`src/rtl/imm_gen_pkg.sv`:
```
// ============================================================================
//  Module      : imm_gen_pkg
//  Description : Shared opcodes, immediate-format encoding and XLEN check
//                for the pipelined RISC-V immediate generator.
//  Revision    : 1.0 - initial release
// ============================================================================
`default_nettype none

package imm_gen_pkg;

    localparam logic [6:0] c_OPC_LOAD      = 7'b0000011;
    localparam logic [6:0] c_OPC_OP_IMM    = 7'b0010011;
    localparam logic [6:0] c_OPC_OP_IMM_32 = 7'b0011011;
    localparam logic [6:0] c_OPC_JALR      = 7'b1100111;
    localparam logic [6:0] c_OPC_SYSTEM    = 7'b1110011;
    localparam logic [6:0] c_OPC_STORE     = 7'b0100011;
    localparam logic [6:0] c_OPC_BRANCH    = 7'b1100011;
    localparam logic [6:0] c_OPC_LUI       = 7'b0110111;
    localparam logic [6:0] c_OPC_AUIPC     = 7'b0010111;
    localparam logic [6:0] c_OPC_JAL       = 7'b1101111;

    typedef enum logic [2:0] {
        FMT_NONE = 3'd0,
        FMT_I    = 3'd1,
        FMT_S    = 3'd2,
        FMT_B    = 3'd3,
        FMT_U    = 3'd4,
        FMT_J    = 3'd5
    } fmt_e;

    function automatic bit xlen_legal(input int xlen);
        return (xlen == 32) || (xlen == 64);
    endfunction

endpackage

`default_nettype wire

```
`src/rtl/imm_decode.sv`:
```
// ============================================================================
//  Module      : imm_decode
//  Description : Combinational RISC-V immediate extraction, format
//                classification and PC-relative target computation.
//  Revision    : 1.0 - initial release
// ============================================================================
`default_nettype none

module imm_decode
    import imm_gen_pkg::*;
#(
    parameter int XLEN = 32
) (
    input  logic [31:0]     instr_i,
    input  logic [XLEN-1:0] pc_i,
    output logic [XLEN-1:0] imm_o,
    output logic [XLEN-1:0] target_o,
    output fmt_e            fmt_o,
    output logic            no_imm_o
);

    logic [31:0] w_imm32;
    logic        w_use_pc;

    // Every format carries its sign in instr[31], so a 32-bit immediate is
    // built first and widened afterwards.
    always_comb begin
        w_imm32  = '0;
        w_use_pc = 1'b0;
        fmt_o    = FMT_NONE;
        no_imm_o = 1'b0;
        unique case (instr_i[6:0])
            c_OPC_LOAD, c_OPC_OP_IMM, c_OPC_OP_IMM_32, c_OPC_JALR, c_OPC_SYSTEM: begin
                fmt_o   = FMT_I;
                w_imm32 = {{20{instr_i[31]}}, instr_i[31:20]};
            end
            c_OPC_STORE: begin
                fmt_o   = FMT_S;
                w_imm32 = {{20{instr_i[31]}}, instr_i[31:25], instr_i[11:7]};
            end
            c_OPC_BRANCH: begin
                fmt_o    = FMT_B;
                w_use_pc = 1'b1;
                w_imm32  = {{19{instr_i[31]}}, instr_i[31], instr_i[7],
                            instr_i[30:25], instr_i[11:8], 1'b0};
            end
            c_OPC_LUI: begin
                fmt_o   = FMT_U;
                w_imm32 = {instr_i[31:12], 12'b0};
            end
            c_OPC_AUIPC: begin
                fmt_o    = FMT_U;
                w_use_pc = 1'b1;
                w_imm32  = {instr_i[31:12], 12'b0};
            end
            c_OPC_JAL: begin
                fmt_o    = FMT_J;
                w_use_pc = 1'b1;
                w_imm32  = {{11{instr_i[31]}}, instr_i[31], instr_i[19:12],
                            instr_i[20], instr_i[30:21], 1'b0};
            end
            default: begin
                no_imm_o = 1'b1;
            end
        endcase
    end

    generate
        if (XLEN == 32) begin : g_xlen32
            assign imm_o = w_imm32;
        end else begin : g_xlen_wide
            assign imm_o = {{(XLEN-32){w_imm32[31]}}, w_imm32};
        end
    endgenerate

    assign target_o = w_use_pc ? (pc_i + imm_o) : '0;

endmodule

`default_nettype wire

```
`src/rtl/imm_gen_pipe.sv`:
```
// ============================================================================
//  Module      : imm_gen_pipe
//  Description : Registered valid/ready wrapper around imm_decode. Define
//                IMM_GEN_SKID_EN for a 2-entry skid buffer with registered
//                in_ready; otherwise a single pipeline stage is built.
//  Revision    : 1.0 - initial release
// ============================================================================
`default_nettype none

module imm_gen_pipe
    import imm_gen_pkg::*;
#(
    parameter int XLEN = 32
) (
    input  logic            clk,
    input  logic            rst_n,
    input  logic            flush,
    input  logic            in_valid,
    output logic            in_ready,
    input  logic [31:0]     in_instr,
    input  logic [XLEN-1:0] in_pc,
    output logic            out_valid,
    input  logic            out_ready,
    output logic [XLEN-1:0] out_imm,
    output logic [XLEN-1:0] out_target,
    output logic [2:0]      out_fmt,
    output logic            out_no_imm
);

    // Entry layout, LSB first: imm, target, fmt, no_imm.
    localparam int ENT_W = 2*XLEN + 4;

    generate
        if (!xlen_legal(XLEN)) begin : g_bad_xlen
            $error("imm_gen_pipe: XLEN must be 32 or 64");
        end
    endgenerate

    logic [XLEN-1:0]  w_imm;
    logic [XLEN-1:0]  w_target;
    fmt_e             w_fmt;
    logic             w_no_imm;
    logic [ENT_W-1:0] w_ent;
    logic             w_push;
    logic             w_pop;

    logic             main_valid_q, main_valid_d;
    logic [ENT_W-1:0] main_q, main_d;

    imm_decode #(
        .XLEN (XLEN)
    ) u_decode (
        .instr_i  (in_instr),
        .pc_i     (in_pc),
        .imm_o    (w_imm),
        .target_o (w_target),
        .fmt_o    (w_fmt),
        .no_imm_o (w_no_imm)
    );

    assign w_ent  = {w_no_imm, w_fmt, w_target, w_imm};
    assign w_push = in_valid & in_ready;
    assign w_pop  = main_valid_q & out_ready;

`ifdef IMM_GEN_SKID_EN
    logic             skid_valid_q, skid_valid_d;
    logic [ENT_W-1:0] skid_q, skid_d;

    assign in_ready = !skid_valid_q;

    // The skid entry only fills while the main stage is stalled, so it is
    // always the younger item and drains into the main stage first.
    always_comb begin
        main_valid_d = main_valid_q;
        main_d       = main_q;
        skid_valid_d = skid_valid_q;
        skid_d       = skid_q;
        if (flush) begin
            main_valid_d = 1'b0;
            skid_valid_d = 1'b0;
        end else if (!main_valid_q || w_pop) begin
            if (skid_valid_q) begin
                main_valid_d = 1'b1;
                main_d       = skid_q;
                skid_valid_d = 1'b0;
            end else begin
                main_valid_d = w_push;
                if (w_push) begin
                    main_d = w_ent;
                end
            end
        end else if (w_push) begin
            skid_valid_d = 1'b1;
            skid_d       = w_ent;
        end
    end

    always_ff @(posedge clk or negedge rst_n) begin
        if (!rst_n) begin
            skid_valid_q <= 1'b0;
            skid_q       <= '0;
        end else begin
            skid_valid_q <= skid_valid_d;
            skid_q       <= skid_d;
        end
    end
`else
    assign in_ready = !main_valid_q | out_ready;

    always_comb begin
        main_valid_d = main_valid_q;
        main_d       = main_q;
        if (flush) begin
            main_valid_d = 1'b0;
        end else if (w_push) begin
            main_valid_d = 1'b1;
            main_d       = w_ent;
        end else if (w_pop) begin
            main_valid_d = 1'b0;
        end
    end
`endif

    always_ff @(posedge clk or negedge rst_n) begin
        if (!rst_n) begin
            main_valid_q <= 1'b0;
            main_q       <= '0;
        end else begin
            main_valid_q <= main_valid_d;
            main_q       <= main_d;
        end
    end

    assign out_valid  = main_valid_q;
    assign out_imm    = main_q[XLEN-1:0];
    assign out_target = main_q[2*XLEN-1:XLEN];
    assign out_fmt    = main_q[2*XLEN+2:2*XLEN];
    assign out_no_imm = main_q[2*XLEN+3];

endmodule

`default_nettype wire

```
`config.mk`:
```
export PLATFORM = asap7
export DESIGN_NAME = imm_gen_pipe
export DESIGN_NICKNAME = d
export VERILOG_FILES = /design/src/rtl/imm_gen_pkg.sv /design/src/rtl/imm_decode.sv /design/src/rtl/imm_gen_pipe.sv
export SDC_FILE = /design/constraint.sdc
export NUM_CORES = 1
export LEC_CHECK = 0
export BUFFER_PORTS_ARGS = -buffer_cell BUFx2_ASAP7_75t_R
export CAP_MARGIN = 20
export CELL_PAD_IN_SITES_DETAIL_PLACEMENT = 0
export CELL_PAD_IN_SITES_GLOBAL_PLACEMENT = 1
export CORE_MARGIN = 1.2
export CORE_UTILIZATION = 35
export CORNER = BC
export DETAILED_ROUTE_END_ITERATION = 10
export MAX_ROUTING_LAYER = M5
export PLACE_DENSITY = 0.75
export SYNTH_ARGS = -nofsm -noshare
export SYNTH_HDL_FRONTEND = slang
export SYNTH_SLANG_ARGS = --single-unit
export TNS_END_PERCENT = 10
```
`constraint.sdc`:
```
# times in ps, capacitances in fF
create_clock -name clk -period 492 [get_ports clk]
set_input_delay 73.8 -clock clk [delete_from_list [all_inputs] [get_ports clk]]
set_output_delay 73.8 -clock clk [all_outputs]
set_load 3 [all_outputs]
```
==> flow_metrics.tcl, run 1 <==
set metrics [dict create \
    outcome "complete, no violations" \
    async_reset_ff_frac 1.00 \
    avgSynthCellArea_um2 0.125 \
    critPathCaptureType "flop" \
    powerDensity_mw_per_mm2 4420 \
    use_m4 0.0217 \
    cts-htree-levels 3 \
    num_vias 9492 \
    ys_ff_latch 69 \
    drtIter0Drc 285 \
    clock.fmax_ghz 2.72 \
    slowest_stage "OR4x1" \
    reg2reg_slack_ps 215 \
    gp_congestion 0.625 \
    rsz0062_at_grt "false" \
    syn_area_um2 113 \
    port_buffers 138 \
    grt_pass1_wl_um 4680 \
    r2r-start "out_valid" \
    antenna_left 0 \
    worstPathMaxFanout 25 \
    cp_cell_sequence "BUFx2, INVx1, OR4x1, AOI221x1, BUFx3, AO21x1, AO22x1, AO211x2, AO31x2, AO31x2, AND4x1, OR3x1" \
    r2r_end "main_q[61]" \
    hold_ws_ps 39.6 \
    wl_m2_um 1250 \
    max_cap_viol_count 0 \
    finalWirelength_um 3110 \
    nNetsFinal 1135 \
    clock_latency_ps 49 \
    hold_path.class "reg -> reg" \
    grt_pass1_vias 8426 \
    drtPass1Iterations 4 \
    synth_area_leader_cell "DFFASRHQNx1" \
    ioPinCount 139 \
    cp.required_ps 526 \
    grt_use_m3 0.174 \
    tns_ps 0 \
    hpwl_um 2490 \
    wl_m4_um 262 \
    cts_repair_resize_count 0 \
    die_w_um 20.3 \
    synthFlopType "DFFASRHQNx1" \
    m2_usage 0.214 \
    wl_m3_um 1460 \
    hold_buffers 0 \
    wl_per_cell_um 2.59 \
    drc 0 \
    path_buf_inv 3 \
    cellLeakagePower_nw 78.0 \
    critPathLaunchType "input port" \
    maxSlewHeadroom 0.499 \
    slowest_delay_ps 45 \
    clock_skew_ps 2.87 \
    cts_buffers 9 \
    dieArea_um2 414 \
    cts.sinks 69 \
    post-place-cells 1185 \
    holdPathStages 1 \
    period_share 0.746 \
    reg2reg_depth 8 \
    setup_violations 0 \
    slew_violations 0 \
    min_from "main_q[37]" \
    synthTopCellsByArea "DFFASRHQNx1 (23%), AND2x2 (6.9%), NAND2x1 (4.6%), AO21x1 (4.4%), AO31x2 (4.4%)" \
    fillCellCount 1653 \
    grtUsageTotal 0.117 \
    synth_top_area_frac 0.232 \
    path_common_cell "AO31x2" \
    placed_area_um2 125 \
    root_buffer "BUFx4" \
    postCtsSetupBuffers 0 \
    drive_gt1_frac 0.420 \
    area_delta_synth_final_pct 13.0 \
    grt.busiest_layer "M2" \
    grt_max_degree 51 \
    tightest_slew_ps 160 \
    ys_types 48 \
    start_util 0.359 \
    cts_tree "built" \
    worstHoldEndpoint "main_q[37]" \
    stdcell_area_um2 127 \
    rows 65 \
    path_class "in -> reg" \
    multiInputGateArea_um2 77.3 \
    final_cells 1200 \
    overflow 0 \
    critPathTopFamily "compound AO/OA/AOI/OAI gates" \
    ys_seq_area_frac 0.232 \
    cp.arrival_ps 402 \
    synthCells 899 \
    clk_pin_slew_ps 17 \
    min_period_ps 367 \
    hold_violations 0 \
    ff_latch_area_um2 26.2 \
    antennaDiodeCount 0 \
    p_total_uw 562 \
    die_y_um 20.3 \
    coreArea_um2 314 \
    yosys_warnings 1 \
    clockBufferDepth 2 \
    irDropWorstVdd_uv 1140 \
    avgViaCountPerCell 7.91 \
]
==> synthesized netlist by cell type (25+ instances only) <==
| cell | number |
|---|---|
| MAJx2 | 28 |
| NAND2x1 | 59 |
| OR3x1 | 25 |
| INVx1 | 98 |
| AO21x1 | 57 |
| BUFx2 | 45 |
| OR2x2 | 33 |
| AND3x1 | 35 |
| AO32x1 | 30 |
| AND2x2 | 89 |
| OA21x2 | 44 |
| DFFASRHQNx1 | 69 |
| AND4x1 | 33 |
| AO221x1 | 30 |
==> where the power goes <==
group | total (mW) | internal (mW) | switching, mW
sequential | 0.170 | 0.161 | 0.00931
clock | 0.162 | 0.0762 | 0.0859
combinational | 0.230 | 0.102 | 0.128
total | 0.562 | 0.339 | 0.223
==> cell type report <==
| cell class | count | area share |
|---|---|---|
| Timing Repair Buffer | 146 | 0.0850 |
| Tie cell | 69 | 0.0237 |
| Tap cell | 130 | 0.0298 |
| Sequential cell | 69 | 0.206 |
| Inverter | 100 | 0.0349 |
| Clock inverter | 4 | 0.00286 |
| Multi-Input combinational cell | 671 | 0.607 |
| Clock buffer | 11 | 0.0109 |
==> worst max-delay path by stage <==
stage                     start          to  slack [ps]  cells after the start
detailed placement  in_instr[2]  main_q[61]          79                     11
floorplan           in_instr[1]  main_q[56]         140                     12
finish              in_instr[2]  main_q[62]         125                     12
global route        in_instr[2]  main_q[61]         118                     11
CTS                 in_instr[2]  main_q[62]         132                     11
global placement    in_instr[2]  main_q[62]          83                     11
==> cells in the final DEF, fill, tap and decap left out, types with 33 or more instances in the layout <==
cell type    instances
INVx1               98
DFFASRHQNx1         69
TIEHIx1             69
AND4x1              33
AO21x1              57
AND3x1              35
NAND2x1             59
BUFx2              138
OA21x2              44
AND2x2              89
OR2x2               33
==> registers in the layout (all words and copies together), names as in the netlist <==
name	cells
main_q	68
out_valid	1
==> per-stage QoR <==
stage / utilization / worst slack, ps
3_5_place_dp: 0.400 / 78.6
4_1_cts: 0.406 / 132
2_1_floorplan: - / 140
3_3_place_gp: 0.400 / 82.9
5_1_grt: 0.406 / 118
6_report: 0.406 / 125
==> cells by family (layout without fill, tap and decap cells) <==
logic type      after synthesis  count (layout)  share of synthesized area
compound gates              274             274                      0.324
xor+xnor                     41              41                     0.0588
fa+ha+maj                    28              28                     0.0326
buf+inv                     158             261                     0.0813
flops                        69              69                      0.232
other cells                   1              69                   0.000388
simple gates                328             328                      0.271
==> routing by layer <==
metal  vias to the layer above  share of wire
M1                        3534              -
M2                        5275           0.40
M3                         588           0.47
M4                          95          0.084
M5                           0          0.043
M6                           0              0
M7                           -              0
Note: power is estimated with default switching activity, not from simulation.
==> run 2, diff against run 1 <==
==> constraint.sdc (replaced) <==
# times in ps, capacitances in fF
create_clock -name clk -period 360 [get_ports clk]
set_input_delay 54 -clock clk [delete_from_list [all_inputs] [get_ports clk]]
set_output_delay 54 -clock clk [all_outputs]
set_load 3 [all_outputs]
==> run 2 against run 1 <==
  * Via count rose by 2.4%
  * Global-route usage grew 0.36 points
  * Sequential cell count did not move
==> flow_metrics.tcl, run 2 (synthesis results as in run 1) <==
set metrics [dict create \
    port_buffers 138 \
    drtPass1Iterations 4 \
    gp_congestion 0.677 \
    hold_violations 0 \
    root_buffer "BUFx4" \
    min_period_ps 314 \
    hold_path.class "in -> reg" \
    max_cap_viol_count 0 \
    cts-htree-levels 3 \
    setup_violations 0 \
    drtIter0Drc 312 \
    finalWirelength_um 3210 \
    clockBufferDepth 2 \
    fin_util 0.423 \
    critPathCaptureType "flop" \
    clock_latency_ps 51 \
    cp.required_ps 396 \
    final_cells 1257 \
    grt_max_degree 70 \
    cp_cell_sequence "BUFx2, BUFx3, AO21x1, AO21x2, BUFx3, OR4x1, NAND2x1, MAJx2, AO32x1, AO221x1, AO221x1, XOR2x1, AO31x2" \
    critPathTopFamily "compound AO/OA/AOI/OAI gates" \
    clk_pin_slew_ps 21 \
    grtUsageTotal 0.120 \
    largest_reg_flops 68 \
    die_w_um 20.3 \
    antenna_left 0 \
    top_register "main_q" \
    worstPathMaxFanout 9 \
    period_share 0.873 \
    outcome "complete, no violations" \
    drc 0 \
    tns_ps 0 \
    slew_violations 0 \
    drive_gt1_frac 0.449 \
    wl_per_cell_um 2.55 \
    hold_buffers 0 \
    maxSlewHeadroom 0.456 \
    nNetsFinal 1192 \
    cts_repair_resize_count 0 \
    ioPinCount 139 \
    antennaDiodeCount 0 \
    placed_area_um2 131 \
    slowest_stage "OR4x1" \
    path_class "in -> reg" \
    powerDensity_mw_per_mm2 5770 \
    num_vias 9717 \
    clock.fmax_ghz 3.18 \
    cellLeakagePower_nw 84.0 \
    stdcell_area_um2 133 \
    path_buf_inv 3 \
    postCtsSetupBuffers 0 \
    irDropWorstVdd_uv 1590 \
    grt_pass1_wl_um 4810 \
    slowest_delay_ps 35 \
    post-route-worst-setup-slack_ps 45.9 \
    rsz0062_at_grt "false" \
    critPathLaunchType "input port" \
    start_util 0.359 \
    cts_buffers 9 \
    fillCellCount 1671 \
    tightest_slew_ps 174 \
    layout.cells.most_common "BUFx2" \
    avgViaCountPerCell 7.73 \
    clock_skew_ps 4.73 \
    mostFrequentLayoutCells "BUFx2 (140), INVx1 (98), AND2x2 (89), DFFASRHQNx1 (69), TIEHIx1 (69)" \
    rows 65 \
    dieArea_um2 414 \
    grt_pass1_vias 8743 \
    post-place-cells 1242 \
    overflow 0 \
    cp.arrival_ps 350 \
    cts_tree "built" \
    hpwl_um 2580 \
    coreArea_um2 314 \
    cts.sinks 69 \
    area_delta_synth_final_pct 17.8 \
    dp_slack_ps -0.813 \
    die_y_um 20.3 \
]
-- run 2: cell count changes in the layout (fill, tap and decap cells not counted) --
cell / change
INVx5: -1
INVx3: +1
BUFx6f: +10
BUFx3: +47
INVx4: -1
BUFx12: -1
BUFx2: +2
-- run 2: final cells by class --
cell class	count	area [µm²]	area share
Multi-Input combinational cell	671	77.3	0.583
Sequential cell	69	26.2	0.197
Timing Repair Buffer	203	16.4	0.124
Inverter	100	4.45	0.0335
Tap cell	130	3.79	0.0286
Tie cell	69	3.02	0.0228
Clock buffer	12	1.30	0.00979
Clock inverter	3	0.248	0.00187
-- run 2: metrics by stage --
stage	hold WS (ps)	power [mW]
final	16.7	0.765
after global routing	14.2	0.795
after CTS	15.4	0.770
after detailed placement	39.4	0.567
after global placement	38.9	0.566
after floorplan	37.1	0.475
-- run 2: power by group --
group / internal (mW) / switching, mW / leakage, nW / total (mW)
clock network: 0.0899 / 0.113 / 1.18 / 0.203
logic: 0.150 / 0.179 / 75.5 / 0.329
registers: 0.220 / 0.0131 / 7.39 / 0.233
total: 0.460 / 0.305 / 84.0 / 0.765
-- run 2: worst paths after layout --
path	from	endpoint	slack, ps	depth (start not counted)
setup reg to reg	out_valid	main_q[63]	110	8
min in group asynchronous	rst_n	main_q[58]	19	2
setup / recovery	in_instr[6]	main_q[48]	46	13
max in group asynchronous	rst_n	main_q[5]	285	2
hold reg to reg	main_q[37]	main_q[37]	40	1
hold / removal	in_valid	out_valid	17	2
-- run 2: routing by layer --
| metal | up-vias | wire length, µm | GRT usage |
|---|---|---|---|
| M4 | 101 | 271 | 0.0240 |
| M7 | - | 0 | - |
| M2 | 5407 | 1260 | 0.216 |
| M3 | 559 | 1560 | 0.186 |
| M5 | 0 | 121 | 0.0244 |
| M6 | 0 | 0 | - |
| M1 | 3650 | - | - |
==> run 3, diff against run 2 <==
--- a/config.mk
+++ b/config.mk
@@ -12,6 +12,7 @@
 export CORE_MARGIN = 1.2
 export CORE_UTILIZATION = 35
 export CORNER = BC
+export CTS_BUF_LIST = BUFx4_ASAP7_75t_R
 export DETAILED_ROUTE_END_ITERATION = 10
 export MAX_ROUTING_LAYER = M5
 export PLACE_DENSITY = 0.75
==> run 3 against run 2 <==
  * Sequential cell count stayed put
  * Non-clock buffer count did not move
  * Wire length about the same
  * Worst hold slack improved by 0.52 ps
  * Sequential share of layout area hardly changed
  * Via count up 0.36%
  * Global-route usage hardly changed
  * Sequential power about the same
  * Clock skew decreased by 0.37 ps
  * Combinational power barely moved
  * Final area is essentially flat
  * Critical endpoint unchanged
  * Final cell count is the same
==> flow_metrics.tcl, run 3 (synthesis results as in run 1) <==
set metrics [dict create \
    wl_per_cell_um 2.55 \
    outcome "complete, no violations" \
    overflow 0 \
    clock_skew_ps 4.36 \
    clock.fmax_ghz 3.18 \
    grt_pass1_wl_um 4810 \
    nNetsFinal 1192 \
    antennaDiodeCount 0 \
    coreArea_um2 314 \
    final_cells 1257 \
    num_vias 9752 \
    finalWirelength_um 3210 \
    placed_area_um2 131 \
    gp_congestion 0.677 \
    area_delta_synth_final_pct 17.7 \
    cp_cell_sequence "BUFx2, BUFx3, AO21x1, AO21x2, BUFx3, OR4x1, NAND2x1, MAJx2, AO32x1, AO221x1, AO221x1, XOR2x1, AO31x2" \
    die_w_um 20.3 \
    tightest_slew_ps 170 \
    mostFrequentLayoutCells "BUFx2 (138), INVx1 (98), AND2x2 (89), DFFASRHQNx1 (69), TIEHIx1 (69)" \
    dieArea_um2 414 \
    period_share 0.874 \
    setup_violations 0 \
    top_register "main_q" \
    path_class "in -> reg" \
    critPathCaptureType "flop" \
    grt_pass1_vias 8748 \
    critPathTopFamily "compound AO/OA/AOI/OAI gates" \
    clockBufferDepth 2 \
    cts_repair_resize_count 0 \
    slowest_delay_ps 35 \
    slew_violations 0 \
    antenna_left 0 \
    hpwl_um 2580 \
    ioPinCount 139 \
    hold_violations 0 \
    path_buf_inv 3 \
    postCtsSetupBuffers 0 \
    irDropWorstVdd_uv 1590 \
    drive_gt1_frac 0.449 \
    drtPass1Iterations 4 \
    cp.required_ps 396 \
    slowest_stage "OR4x1" \
    cp.arrival_ps 350 \
    root_buffer "BUFx4" \
    p_total_uw 753 \
    rows 65 \
    cts_buffers 9 \
    hold_path.class "in -> reg" \
    hold_buffers 0 \
    grtUsageTotal 0.120 \
    clk_pin_slew_ps 21 \
    critPathLaunchType "input port" \
    start_util 0.359 \
    hold_ws_ps 17.2 \
    min_period_ps 315 \
    worstPathMaxFanout 9 \
    max_cap_viol_count 0 \
    cellLeakagePower_nw 83.9 \
    largest_reg_flops 68 \
    dp_slack_ps -0.813 \
    avgViaCountPerCell 7.76 \
    stdcell_area_um2 132 \
    drc 0 \
    cts-htree-levels 3 \
    maxSlewHeadroom 0.470 \
    die_y_um 20.3 \
    port_buffers 138 \
    post-place-cells 1242 \
    drtIter0Drc 284 \
    clock_latency_ps 51 \
    powerDensity_mw_per_mm2 5680 \
    cts_tree "built" \
    cts.sinks 69 \
    post-route-worst-setup-slack_ps 45.3 \
    grt_max_degree 70 \
    layout.cells.most_common "BUFx2" \
    rsz0062_at_grt "false" \
]
-- run 3: cell types whose count changed in the layout (fill, tap and decap cells not counted) --
cell | before | now
BUFx12 | 1 | 0
INVx2 | 1 | 2
BUFx4 | 9 | 11
BUFx2 | 140 | 138
-- run 3: worst reg2reg max path: stages (launching register included) --
cell,delay [ps]
DFFASRHQNx1,47
NOR2x1,15
INVx1,10
AND3x1,36
NAND2x1,60
OR2x2,32
NOR2x1,7
AO221x1,22
OR3x1,21
-- run 3: power by group --
part	total (mW)	switching, mW	internal, mW
clock	0.191	0.113	0.0782
sequential	0.233	0.0131	0.220
combinational	0.329	0.179	0.150
-- run 3: per-layer routing --
| metal | GRT usage | vias to the layer above | share of wire | wire, µm |
|---|---|---|---|---|
| M6 | - | 0 | 0 | 0 |
| M7 | - | - | 0 | 0 |
| M3 | 0.186 | 561 | 0.48 | 1560 |
| M5 | 0.0244 | 0 | 0.037 | 120 |
| M2 | 0.216 | 5440 | 0.39 | 1250 |
| M1 | - | 3650 | - | - |
| M4 | 0.0240 | 101 | 0.087 | 278 |
-- run 3: cell type report --
type	count	area [µm²]
Tap cell	130	3.79
Clock buffer	11	1.12
Multi-Input combinational cell	671	77.3
Fill cell	1674	181
Sequential cell	69	26.2
Inverter	100	4.45
Tie cell	69	3.02
Timing Repair Buffer	203	16.4
Clock inverter	4	0.306
-- run 3: final timing paths --
path                              endpoint  cells after the start  slack [ps]         from
worst max-delay path            main_q[48]                     13          45  in_instr[6]
worst min-delay path             out_valid                      2          17     in_valid
worst max register to register  main_q[63]                      8         109    out_valid
worst min register to register  main_q[37]                      1          40   main_q[37]
max in group asynchronous        main_q[5]                      2         286        rst_n
min in group asynchronous       main_q[26]                      2          19        rst_n
-- run 3: stage by stage --
| step | utilization | setup TNS [ps] |
|---|---|---|
| 4_1_cts | 0.422 | 0 |
| 3_3_place_gp | 0.418 | 0 |
| 6_report | 0.422 | 0 |
| 5_1_grt | 0.422 | 0 |
| 3_5_place_dp | 0.418 | -0.813 |
| 2_1_floorplan | - | 0 |
